===== src/rtl/microondas_potencia.sv =====
// microondas_potencia: keypad-programmed microwave controller with BCD countdown,
// per-second tick prescaler and power-level duty window on the magnetron.
module microondas_potencia #(
  parameter int CLK_HZ       = 100,
  parameter int MIN_DIGITOS  = 1,
  parameter int NIVEIS_POT   = 10,
  parameter int TEMPO_RAPIDO = 30
) (
  input  logic                     clk100Hz,
  input  logic                     clr,
  input  logic [9:0]               teclado,
  input  logic                     sel_potencia,
  input  logic                     startn,
  input  logic                     stopn,
  input  logic                     porta_fechada,
  output logic [3:0]               seg_unidades,
  output logic [3:0]               seg_dezenas,
  output logic [4*MIN_DIGITOS-1:0] minutos,
  output logic [3:0]               potencia,
  output logic [1:0]               estado,
  output logic                     ligar,
  output logic                     fim
);
  localparam int PW = CLK_HZ > 1 ? $clog2(CLK_HZ) : 1;
  localparam int MW = 4 * MIN_DIGITOS;
  typedef enum logic [1:0] {IDLE, COZINHANDO, PAUSADO, FIM} estado_t;
  estado_t estado_q;
  logic [9:0] tec_q, tec_prev_q;
  logic sel_q, start_q, start_prev_q, stop_q, stop_prev_q, porta_q, fim_q;
  logic [3:0] uni_q, dez_q, pot_q, duty_q;
  logic [MW-1:0] min_q;
  logic [PW-1:0] pre_q;
  logic [3:0] uni_d, dez_d, key_d;
  logic [MW-1:0] min_d;
  logic zero_d, brw, key_ev, start_ev, stop_ev, tempo_zero, tick, pot_ok;
  assign key_ev     = (tec_prev_q == '0) && $onehot(tec_q);
  assign start_ev   = start_prev_q & ~start_q;
  assign stop_ev    = stop_prev_q & ~stop_q;
  assign tempo_zero = (min_q == '0) && (dez_q == 4'd0) && (uni_q == 4'd0);
  assign tick       = pre_q == PW'(CLK_HZ - 1);
  assign pot_ok     = key_d <= 4'(NIVEIS_POT);
  always_comb begin
    key_d = 4'd0;
    for (int i = 0; i < 10; i++)
      if (tec_q[i]) key_d = 4'(i);
  end
  // One-second BCD countdown; minutes borrow digit by digit from the right.
  always_comb begin
    uni_d = uni_q - 4'd1;
    dez_d = dez_q;
    min_d = min_q;
    brw   = 1'b1;
    if (uni_q == 4'd0) begin
      uni_d = 4'd9;
      dez_d = dez_q - 4'd1;
      if (dez_q == 4'd0) begin
        dez_d = 4'd5;
        for (int i = 0; i < MIN_DIGITOS; i++)
          if (brw) begin
            min_d[4*i+:4] = min_q[4*i+:4] == 4'd0 ? 4'd9 : min_q[4*i+:4] - 4'd1;
            brw = min_q[4*i+:4] == 4'd0;
          end
      end
    end
    zero_d = (min_d == '0) && (dez_d == 4'd0) && (uni_d == 4'd0);
  end
  always_ff @(posedge clk100Hz) begin
    if (clr) begin
      tec_q        <= '0;
      tec_prev_q   <= '0;
      sel_q        <= 1'b0;
      start_q      <= 1'b1;
      start_prev_q <= 1'b1;
      stop_q       <= 1'b1;
      stop_prev_q  <= 1'b1;
      porta_q      <= 1'b0;
      estado_q     <= IDLE;
      uni_q        <= 4'd0;
      dez_q        <= 4'd0;
      min_q        <= '0;
      pot_q        <= 4'(NIVEIS_POT);
      pre_q        <= '0;
      duty_q       <= 4'd0;
      fim_q        <= 1'b0;
    end else begin
      tec_q        <= teclado;
      tec_prev_q   <= tec_q;
      sel_q        <= sel_potencia;
      start_q      <= startn;
      start_prev_q <= start_q;
      stop_q       <= stopn;
      stop_prev_q  <= stop_q;
      porta_q      <= porta_fechada;
      fim_q        <= 1'b0;
      case (estado_q)
        IDLE:
          if (stop_ev) begin
            uni_q <= 4'd0;
            dez_q <= 4'd0;
            min_q <= '0;
          end else if (start_ev && porta_q) begin
            estado_q <= COZINHANDO;
            pre_q    <= '0;
            duty_q   <= 4'd0;
            if (tempo_zero) begin
              uni_q <= 4'(TEMPO_RAPIDO % 10);
              dez_q <= 4'(TEMPO_RAPIDO / 10);
            end
          end else if (key_ev && sel_q) begin
            if (key_d == 4'd0) pot_q <= 4'(NIVEIS_POT);
            else if (pot_ok) pot_q <= key_d;
          end else if (key_ev) begin
            min_q <= MW'({min_q, dez_q});
            dez_q <= uni_q;
            uni_q <= key_d;
          end
        COZINHANDO:
          if (stop_ev || !porta_q) estado_q <= PAUSADO;
          else if (tick) begin
            pre_q  <= '0;
            duty_q <= duty_q == 4'(NIVEIS_POT - 1) ? 4'd0 : duty_q + 4'd1;
            uni_q  <= uni_d;
            dez_q  <= dez_d;
            min_q  <= min_d;
            if (zero_d) begin
              estado_q <= FIM;
              fim_q    <= 1'b1;
            end
          end else pre_q <= pre_q + PW'(1);
        PAUSADO:
          if (stop_ev) begin
            estado_q <= IDLE;
            uni_q    <= 4'd0;
            dez_q    <= 4'd0;
            min_q    <= '0;
          end else if (start_ev && porta_q) estado_q <= COZINHANDO;
        FIM:
          if (key_ev || stop_ev || !porta_q) estado_q <= IDLE;
      endcase
    end
  end
  assign seg_unidades = uni_q;
  assign seg_dezenas  = dez_q;
  assign minutos      = min_q;
  assign potencia     = pot_q;
  assign estado       = estado_q;
  assign fim          = fim_q;
  // Raw door input so opening the door cuts the magnetron without register delay.
  assign ligar        = (estado_q == COZINHANDO) & porta_fechada & (duty_q < pot_q);
endmodule


===== config.mk =====
export PLATFORM = ihp-sg13g2
export DESIGN_NAME = microondas_potencia
export DESIGN_NICKNAME = d
export VERILOG_FILES = /design/src/rtl/microondas_potencia.sv
export SDC_FILE = /design/constraint.sdc
export NUM_CORES = 1
export LEC_CHECK = 0
export ABC_AREA = 1
export BUFFER_PORTS_ARGS = -buffer_cell sg13g2_buf_2
export CAP_MARGIN = 20
export CORE_MARGIN = 25
export CORE_UTILIZATION = 30
export CTS_BUF_LIST = sg13g2_buf_4 sg13g2_buf_8
export DETAILED_ROUTE_END_ITERATION = 10
export GPL_TIMING_DRIVEN = 0
export HOLD_SLACK_MARGIN = 0.06
export PLACE_DENSITY = 0.59
export SLEW_MARGIN = 40
export SYNTH_ARGS = -nofsm -noshare
export SYNTH_HDL_FRONTEND = slang
export SYNTH_SLANG_ARGS = --single-unit

===== constraint.sdc =====
create_clock -name clk100Hz -period 2.1 [get_ports clk100Hz]
set_clock_uncertainty 0.05 [all_clocks]
set_input_delay 0.525 -clock clk100Hz [delete_from_list [all_inputs] [get_ports clk100Hz]]
set_output_delay 0.525 -clock clk100Hz [all_outputs]
set_load 0.01 [all_outputs]

* Word level (Yosys, flattened, before mapping)
Index checks and enable logic that the tools add are counted.
Storage, ports and cells: register bits 56, bits of input ports 16, output and inout port bits 20
Operators by class: add/sub/neg operators 14, $lt $le $gt $ge 2, equality and inequality tests 20, multiplexer cells 61, bitwise operators 10, reduce and logical (&&, ||, !) cells 30
Operator list (count):
- $mux W4 | 42
- $pmux W4 S3 | 3
- $logic_not A4 Y1 | 7
- $mux W7 | 4
- $ne A3 B3 Y1 const B | 5
- $mux W2 | 7
- $pmux W7 S2 | 1
- $reduce_and A7 Y1 | 2
- $ne A2 B2 Y1 const B | 6
- $ne A4 B4 Y1 const B | 3
- $sub A4 B1 Y4 const B | 3
- $add A1 B1 Y2 | 5
- $logic_not A10 Y1 | 1
- $reduce_and A5 Y1 | 2
- $pmux W2 S4 | 1
- $pmux W4 S2 | 1
- $reduce_and A4 Y1 | 2
- $add A7 B1 Y7 const B | 1
- $eq A7 B7 Y1 const B | 1
- $logic_and A1 B1 Y1 | 7
- $add A2 B2 Y3 | 2
- $not A1 Y1 | 6
- $add A3 B3 Y4 | 1
- $add A4 B1 Y4 const B | 1
- 15 further kinds | 23

* Logic depth before layout (Yosys ltp)
Gate-level depths: netlist of the first run.
word-level depth 14, gate-level depth with buffers 17, mapped depth without buffers 17

* Least setup slack after synthesis of the first run
Ideal clock, no wire load.
kind reg-to-reg, start point reg uni_q[0] (netlist: seg_unidades[0]), end point reg dez_q[3] (netlist: seg_dezenas[3]), arrival time 1359 ps, required time 1923 ps, setup slack 564 ps, cell stages (with the launch flop) 16, path buffers 0, period minus slack after synthesis 1536 ps, cell sequence dfrbpq_1 -> nor2_2 -> nand2_2 -> nor2_2 -> nand2_2 -> nor2_2 -> nand2_2 -> nor3_2 -> nand3_1 -> nor2_2 -> nor2_1 -> nor2_2 -> nand2_2 -> inv_4 -> nor2_1 -> nor3_2
Between the ends: word-level cells in the longest chain between the ends 5, elaborated cells between the ends (all ways) 8, classes of those cells eq/ne (1); mux (4); reduce/logical (3)
Ends and longest elaborated chain:
- from (decl) | line 30 | logic [3:0] uni_q, dez_q, pot_q, duty_q;
- from (signal assigned) | line 106 | uni_q <= 4'(TEMPO_RAPIDO % 10);
- from (signal assigned) | line 115 | uni_q <= key_d;
- from (signal assigned) | line 122 | uni_q <= uni_d;
- $logic_not A4 Y1 (*) | line 39, 53
- $mux W4 | line 53 | if (uni_q == 4'd0) begin
- $mux W4 | line 119 | else if (tick) begin
- $mux W4 | line 118 | if (stop_ev || !porta_q) estado_q <= PAUSADO;
- $pmux W4 S3 | line 95 | case (estado_q)
- to (signal assigned) | line 107 | dez_q <= 4'(TEMPO_RAPIDO / 10);
- to (signal assigned) | line 114 | dez_q <= uni_q;
- to (signal assigned) | line 123 | dez_q <= dez_d;
- to (decl) | line 30
Every way passes the cells marked *; elsewhere a longest branch is shown, timed or not. The select of a mux whose other input is x is not followed. A chain may end at the register's enable or synchronous reset.

* Worst setup path in the final report of the first run
start point reg estado_q[0] (netlist: estado[0]), end point out ligar
Between the ends: word-level cells in the longest chain between the ends 3
Ends and longest elaborated chain:
- from (decl) | line 27 | estado_t estado_q;
- from (signal assigned) | line 77 | estado_q <= IDLE;
- from (signal assigned) | line 102 | estado_q <= COZINHANDO;
- from (signal assigned) | line 118
- $eq A2 B1 Y1 | line 149 | assign ligar = (estado_q == COZINHANDO) & porta_fechada & (duty_q < pot_q);
- $and A1 B1 Y1 (2 in series) | line 149
- to (decl) | line 21 | output logic ligar,
No other way between the ends.

==> out/metrics.csv, run 1 <==
metric;value;unit
DRC;0;
max_cap viols;0;
core footprint;17800;um2
family with the most delay on the worst path;buffers and inverters;
main flop type after synthesis;dfrbpq_1;
clock root cell;buf_4;
post-synthesis simple-gate area fraction;33.6;%
routed wire length per instance;20.4;um
Register Area;2740;um2
Rel. slew slack;83.4;%
commonest cells after routing, fill and taps aside;nor2_1 (74), nand2_1 (56), dfrbpq_1 (56), tiehi (56), inv_1 (53);
fill count;1212;
TNS Setup;0;ns
syn avg cell area;14.1;um2
gr ovfl total;0;
area of the multi-input gates;2400;um2
Tapcells;0;
RSZ-0062 raised after global routing;yes;
Slowest cell on crit path;dfrbpq_1;
Post-DRT Antenna Nets;0;
CTS tree;done;
Crit path top cell by count;buf_2;
share of cells above drive strength 1;13.1;%
Pre-antenna DRT Iters;4;
main combinational cell family by area after synthesis;simple AND/OR/NAND/NOR gates;
Hold WC Path Type;flip-flop to flip-flop;
Port Buffers;34;
post-synth top area share;49.9;%
critical path, cell by cell;inv_1 > nor2_2 > buf_2 > inv_2 > buf_1 > nor2_1 > o21ai_1 > a21oi_1 > buf_2;
Critical Path Fanout Max;8;
I/O pin count;36;
DR iter-0 viols;86;
Tcrit/Tclk final;91.4;%
ant diodes;0;
synthesized flop and latch total;56;
Syn Std Cell Area;5500;um2
Cells after Synth;391;
multiplexer area fraction after synthesis;0;%
Layout Nets;516;
Seq/Total Area, Yosys;49.9;%
Clock transition at path regs;0.05;ns
CP Class;flip-flop to output pin;
initial core utilization;30.8;%
Min Clock Period, post-route;1.92;ns
CP endpoint kind;output pin;
Pwr per Cell Area;342;nW/um2
Yosys Warn Count;1;
post-synthesis compound-gate area fraction;8.81;%
GR Util All Layers;4.25;%
delay of the slowest critical-path stage;0.22;ns
WL Metal4;196;um
fin cells;498;
Cell variety after synth;25;
placed insts;488;
Via Count;2670;
worst-skew pair later-pin latency;0.23;ns
vias in the first global route;2758;
hold buffers post-CTS;0;
Cell Rows;35;
area grow syn2layout;16.5;%
die width;185;um
Die Ht;185;um
gp weighted congestion;0.498;
Num CTS Buffers;9;
VDD IR max;4.57;mV
final setup fails;0;
startpoint types;flip-flop;
max-fanout violation count;0;
Die Area;34400;um2
Post-Route WL;10200;um
Metal3 routed WL;5100;um
first-pass GRT wire length;16500;um
dpl cell area;6260;um2
Clock Sinks;56;
initial antenna violation count;0;
Leakage;725;nW
post-route design area;6400;um2
Buf/Inv on CP;5;
Hold Violations, Final;0;
Worst Tran Pin Value;0.417;ns
most common cell after layout, fill and taps aside;nor2_1;
largest net degree at the start of global routing;9;
number of vias per cell;5.36;
area leader, netlist;dfrbpq_1;
CTS Buffer Depth;2;
data arrival time of the critical path;1.34;ns
Metal2 wire length;4860;um
status;completed;
post-synthesis xor/xnor area fraction;1.32;%
synth top area cells;dfrbpq_1 (50%), nor2_1 (9.8%), nand2_1 (7.4%);
final slew viol count;0;
Critical Path RT;1.52;ns
fmax;521;MHz
HPWL Detailed;8270;um
H-tree depth;3;
-- stage by stage --
| step | power [mW] | util (%) | hold slack (ns) | setup slack (ns) |
|---|---|---|---|---|
| after floorplan | 1.74 | - | 0.209 | 0.564 |
| after global placement | 1.83 | 34.8 | 0.219 | 0.263 |
| after detailed placement | 1.84 | 35.1 | 0.219 | 0.0951 |
| after CTS | 2.22 | 35.8 | 0.235 | 0.0803 |
| after global routing | 2.30 | 35.9 | 0.257 | -0.00843 |
| final | 2.19 | 35.9 | 0.237 | 0.182 |
-- tightest hold or removal path: stages, from the launching register on --
cell and delay, ns:
dfrbpq_1 0.18, inv_1 0.04, nor2_1 0.03
-- per-layer routing --
layer   vias to the layer above  GRT usage [%]  share of wire [%]
Metal4                        0          0.119                1.9
Metal3                       38           7.48                 50
Metal5                        -              0                  0
Metal1                     1465              -                  -
Metal2                     1167           9.61                 48
-- state kept, by name (all words and copies together), names as in the netlist --
name,count
porta_q,1
sel_q,1
start_prev_q,1
pre_q,7
stop_prev_q,1
start_q,1
tec_prev_q,10
seg_unidades,4
stop_q,1
minutos,4
potencia,4
duty_q,4
seg_dezenas,4
tec_q,10
fim,1
estado,2
-- where the power goes --
| group | total [mW] | internal (mW) | switching (mW) |
|---|---|---|---|
| sequential | 1.52 | 1.49 | 0.0362 |
| clock | 0.375 | 0.158 | 0.216 |
| combinational | 0.296 | 0.112 | 0.184 |
-- logic make-up after synthesis --
logic type	after synthesis
flip-flops	56
buffers and inverters	60
other	1
XOR/XNOR	5
AND/OR/NAND/NOR	219
AO/OA/AOI/OAI	50
-- path summary, 6_finish.rpt --
check	start	end	slack, ns	cells past startpoint
max	estado[0]	ligar	0.18	9
min	tec_q[0]	tec_prev_q[0]	0.24	2
max reg2reg	seg_unidades[1]	seg_dezenas[1]	0.19	16
min reg2reg	tec_q[0]	tec_prev_q[0]	0.24	2
-- area by class of cell --
class	count	area share, %
Sequential cell	56	42.9
Multi-Input combinational cell	274	37.5
Tie cell	56	6.35
Timing Repair Buffer	43	5.87
Inverter	55	4.79
Clock buffer	9	2.04
Buffer	5	0.567
-- cell usage after synthesis (2+ instances only) --
cell type	count
a221oi_1	2
nor2_1	74
nand2_2	4
a22oi_1	8
nor2b_1	19
nand2_1	56
nor3_1	14
nand3_1	23
nand2b_1	4
dfrbpq_1	56
buf_1	5
o21ai_1	20
and2_1	2
nor2_2	6
a21oi_1	19
xnor2_1	5
inv_1	53
nor3_2	8
nand4_1	4
nor4_1	4
-- timing repair --
action | in CTS | in global routing
endpoints found under the setup margin | 0 | 10
setup buffers | 0 | 1
gates resized for setup | 0 | 1
Power figures use the tool's default switching activity.
==> run 2: changes to the inputs <==
Settings changed: SETUP_SLACK_MARGIN set to 0.4.
==> run 2 against run 1 <==
Fmax rose by 16%. Register-to-register slack gained 0.26 ns. Via count is 6.9% higher. Global-route usage up 0.084 points. Die area unchanged. Sequential power about the same. Sequential share of layout area is 2.6 points lower. Combinational power is 25% higher. Design area up 6.9%. Clock power about the same. Non-clock buffer count increased by 37. Hold slack improved by 0.0024 ns. Critical path type is now flip-flop to flip-flop.
==> out/metrics.csv, run 2 (same netlist as run 1, synthesis figures left out) <==
metric;value;unit
largest net degree at the start of global routing;9;
Hold Violations, Final;0;
vias in the first global route;2809;
Die Area;34400;um2
VDD IR max;3.04;mV
Clock transition at path regs;0.06;ns
Crit path top cell by count;nor2_2;
final setup fails;0;
die width;185;um
most common cell after layout, fill and taps aside;nor2_1;
Num CTS Buffers;9;
Tapcells;0;
fmax;605;MHz
core footprint;17800;um2
gp weighted congestion;0.498;
Cell Rows;35;
Tcrit/Tclk final;78.7;%
delay of the slowest critical-path stage;0.21;ns
Rel. slew slack;88.3;%
Pwr per Cell Area;331;nW/um2
Top Registers;tec_prev_q: 10 flops, tec_q: 10 flops, pre_q: 7 flops;
Critical Path RT;2.16;ns
Post-DRT Antenna Nets;0;
Critical Path Fanout Max;8;
Slowest cell on crit path;dfrbpq_2;
area of the multi-input gates;2490;um2
DRC;0;
data arrival time of the critical path;1.71;ns
number of vias per cell;5.33;
family with the most delay on the worst path;simple AND/OR/NAND/NOR gates;
Register Area;2750;um2
worst-skew pair later-pin latency;0.24;ns
initial antenna violation count;0;
initial core utilization;30.8;%
max-fanout violation count;0;
Place WS;0.0951;ns
status;completed;
Buf/Inv on CP;3;
Leakage;704;nW
final slew viol count;0;
Layout Nets;553;
max_cap viols;0;
gr ovfl total;0;
ant diodes;0;
WHS;0.239;ns
fill count;1190;
Min Clock Period, post-route;1.65;ns
Post-Route WL;10900;um
DR iter-0 viols;110;
routed wire length per instance;20.4;um
Via Count;2854;
Die Ht;185;um
TNS Setup;0;ns
CP Class;flip-flop to flip-flop;
GR Util All Layers;4.33;%
commonest cells after routing, fill and taps aside;nor2_1 (68), tiehi (56), inv_1 (51);
Pre-antenna DRT Iters;4;
final worst setup slack;0.448;ns
area grow syn2layout;24.5;%
first-pass GRT wire length;16800;um
Clock Sinks;56;
startpoint types;flip-flop;
CTS tree;done;
WP depth;17;
critical path, cell by cell;nor2_2 > nand2_2 > nor2_2 > nand2_2 > nor2_2 > nand2_2 > nor3_2 > nand3_1 > buf_1 > nor2_2 > nor2_2 > nor2_2 > nand2_2 > buf_8 > buf_1 > nor2_2 > nor3_2;
HPWL Detailed;8270;um
share of cells above drive strength 1;18.5;%
Worst Tran Pin Value;0.292;ns
CTS Buffer Depth;2;
H-tree depth;3;
clock root cell;buf_4;
CP endpoint kind;flip-flop;
reg2reg path depth;17;
I/O pin count;36;
Hold WC Path Type;flip-flop to flip-flop;
Port Buffers;34;
RSZ-0062 raised after global routing;yes;
hold depth;2;
[run 2: cell count changes in the layout (fill, tap and decap cells not counted), moves of 2 or more]
| cell | change |
|---|---|
| dfrbpq_1 | -6 |
| nand2_1 | -9 |
| buf_8 | +3 |
| a21oi_1 | -2 |
| buf_2 | +3 |
| buf_1 | +31 |
| nand2_2 | +9 |
| dfrbpq_2 | +6 |
| nor2_2 | +6 |
| inv_1 | -2 |
| nor2_1 | -6 |
| a21oi_2 | +2 |
[run 2: timing repair]
action,CTS,global route
hold buffers,0,0
setup endpoints to repair,19,25
gates resized for setup,15,28
pin swaps,3,10
setup buffers,9,29
[run 2: path summary, 6_finish.rpt]
| path | from | end | slack, ns |
|---|---|---|---|
| setup / recovery | seg_unidades[1] | seg_dezenas[3] | 0.45 |
| hold / removal | start_q | start_prev_q | 0.24 |
| setup reg to reg | seg_unidades[1] | seg_dezenas[3] | 0.45 |
| hold reg to reg | start_q | start_prev_q | 0.24 |
[run 2: per-stage QoR]
stage          utilization (%)  cell area (um2)  cells  power [mW]
2_1_floorplan                -             5890    446        1.74
3_3_place_gp              34.8             6200    480        1.83
3_5_place_dp              35.1             6260    488        1.84
4_1_cts                   36.5             6520    506        2.24
5_1_grt                   38.3             6840    535        2.38
6_report                  38.3             6840    535        2.27
[run 2: where the power goes]
group	internal, mW	switching, mW	total (mW)
logic	0.153	0.216	0.369
registers	1.49	0.0328	1.52
clock network	0.158	0.219	0.378
[run 2: tightest hold or removal path, delay by kind of cell, from the launching register on]
kind          cells  cell delay (ns)
buf+inv           1             0.04
simple gates      1             0.04
flops             1             0.17
[run 2: area by class of cell]
class / count / share of cell area, %
sequential: 56 / 40.3
multi-input combinational: 274 / 36.4
timing repair buffer: 80 / 10.2
tie: 56 / 5.94
inverter: 55 / 4.75
clock buffer: 9 / 1.91
buffer: 5 / 0.531
[run 2: per-layer routing]
| layer | vias up | routed length (um) | global-route usage, % |
|---|---|---|---|
| Metal4 | 0 | 412 | 0.119 |
| Metal5 | - | 0 | 0 |
| Metal3 | 96 | 5190 | 7.51 |
| Metal1 | 1538 | - | - |
| Metal2 | 1220 | 5330 | 9.96 |
==> run 3: changes to the inputs <==
Clock period 2.1 ns to 1.61 ns, I/O delays scaled along.
==> run 3 against run 2 <==
Clock-buffer cell count did not move. Combinational power rose by 50%. Sequential share of layout area fell by 3.0 points. Core utilization rose by 3.1 points. Via count rose by 7.7%. Register-to-register slack got worse by 0.43 ns. Critical path depth did not move. Die area did not move. First-iteration DRC count rose by 53%. Sequential power rose by 30%. Hold slack improved by 0.0073 ns. Fmax rose by 3.6%. Critical path type unchanged. Largest cell class unchanged. Largest power group unchanged.
==> out/metrics.csv, run 3 (same netlist as run 1, synthesis figures left out) <==
metric;value;unit
CTS tree;done;
startpoint types;flip-flop;
core footprint;17800;um2
Max Used Layer;Metal5;
Cell Rows;35;
data arrival time of the critical path;1.68;ns
Num CTS Buffers;9;
HPWL Detailed;8320;um
commonest cells after routing, fill and taps aside;buf_1 (69), tiehi (56), nor2_1 (53);
Top Registers;tec_prev_q: 10 flops, tec_q: 10 flops, pre_q: 7 flops;
TNS Setup;0;ns
gr ovfl total;0;
max-fanout violation count;0;
CTS Buffer Depth;2;
worst-skew pair later-pin latency;0.25;ns
Post-DRT Antenna Nets;0;
most common cell after layout, fill and taps aside;buf_1;
Rel. slew slack;85.9;%
Hold WC Path Type;flip-flop to flip-flop;
area grow syn2layout;34.7;%
initial core utilization;30.8;%
Critical Path Fanout Max;8;
Clock transition at path regs;0.06;ns
Via Count;3075;
Crit path top cell by count;nor2_2;
Die Area;34400;um2
Power Internal;2.40;mW
initial antenna violation count;0;
final worst setup slack;0.0156;ns
DR iter-0 viols;168;
Die Ht;185;um
Place WS;-0.366;ns
Metal3 routed WL;5350;um
Min Clock Period, post-route;1.59;ns
I/O pin count;36;
share of cells above drive strength 1;28.0;%
Metal2 wire length;6170;um
VDD IR max;5.66;mV
Leakage;679;nW
WL Metal4;454;um
RSZ-0062 raised after global routing;yes;
Net Sw Frac;21.9;%
WHS;0.247;ns
number of vias per cell;5.36;
Hold Violations, Final;0;
Tapcells;0;
Seq pwr share;64.6;%
Clock Sinks;56;
gp weighted congestion;0.493;
Psw;0.674;mW
fmax;627;MHz
die width;185;um
max_cap viols;0;
Logic pwr share;18.0;%
Tcrit/Tclk final;99.0;%
Pre-antenna DRT Iters;4;
Slowest cell on crit path;dfrbpq_2;
clock root cell;buf_4;
critical path, cell by cell;nor2_2 > nand2_2 > nor2_2 > nand2_2 > nor2_2 > nand2_2 > nor3_2 > nand3_1 > buf_1 > nor2_2 > nor2_2 > nor2_2 > nand2_2 > buf_8 > inv_8 > buf_1 > a21oi_2;
Pwr per Cell Area;415;nW/um2
first-pass GRT wire length;18000;um
GR Util All Layers;4.60;%
CP Class;flip-flop to flip-flop;
Post-Route WL;12000;um
DRC;0;
Critical Path RT;1.70;ns
ant diodes;0;
largest net degree at the start of global routing;9;
Clock power frac;17.5;%
Port Buffers;34;
final setup fails;0;
vias in the first global route;3034;
H-tree depth;3;
Worst Tran Pin Value;0.354;ns
delay of the slowest critical-path stage;0.20;ns
status;completed;
routed wire length per instance;20.9;um
CP endpoint kind;flip-flop;
Layout Nets;585;
final slew viol count;0;
==> run 3: path summary, 6_finish.rpt <==
kind / cells after the start / slack [ns] / endpoint / from
max reg2reg: 17 / 0.02 / seg_unidades[0] / seg_unidades[0]
min reg2reg: 2 / 0.25 / start_prev_q / start_q
min: 2 / 0.25 / start_prev_q / start_q
max: 17 / 0.02 / seg_unidades[0] / seg_unidades[0]
==> run 3: metal layers <==
| layer | track usage, % | vias up |
|---|---|---|
| Metal5 | 0 | - |
| Metal3 | 7.78 | 91 |
| Metal2 | 10.9 | 1377 |
| Metal4 | 0.0924 | 2 |
| Metal1 | - | 1605 |
==> run 3: through the flow <==
stage	total power, mW	util [%]	area [um2]	cells
2_1_floorplan	2.29	-	5980	446
3_3_place_gp	2.40	35.3	6290	480
3_5_place_dp	2.41	35.6	6350	488
4_1_cts	3.02	39.0	6960	538
5_1_grt	3.21	41.5	7400	574
6_report	3.07	41.5	7400	574
==> run 3: worst max-delay path: cells and delay by family (launching register included) <==
kind	cells	cell delay (ns)
buffers and inverters	4	0.32
flip-flops	1	0.20
AND/OR/NAND/NOR	12	0.86
AO/OA/AOI/OAI	1	0.05
==> run 3: cell type report <==
cell class | count | area (um2)
repair buffers | 112 | 994
plain buffers | 5 | 36.3
fillers | 1151 | 10400
tie cells | 56 | 406
flip-flops and latches | 56 | 2760
clock inverters | 7 | 38.1
clock buffers | 9 | 131
multi-input cells | 274 | 2680
inverters | 55 | 356
==> run 3: power by group through the flow <==
stage / Combinational [mW] / Clock (mW) / Sequential [mW]
after global placement: 0.382 / 0 / 2.01
after detailed placement: 0.394 / 0 / 2.02
after global routing: 0.612 / 0.614 / 1.99
after floorplan: 0.279 / 0 / 2.01
after CTS: 0.481 / 0.558 / 1.98
final: 0.552 / 0.537 / 1.98
==> run 3: what timing repair did <==
action	CTS	global route
setup endpoints to repair	35	40
gates resized for setup	48	36
pin swaps	20	36
setup buffers	34	36
cloned	0	0
hold buffers	0	0
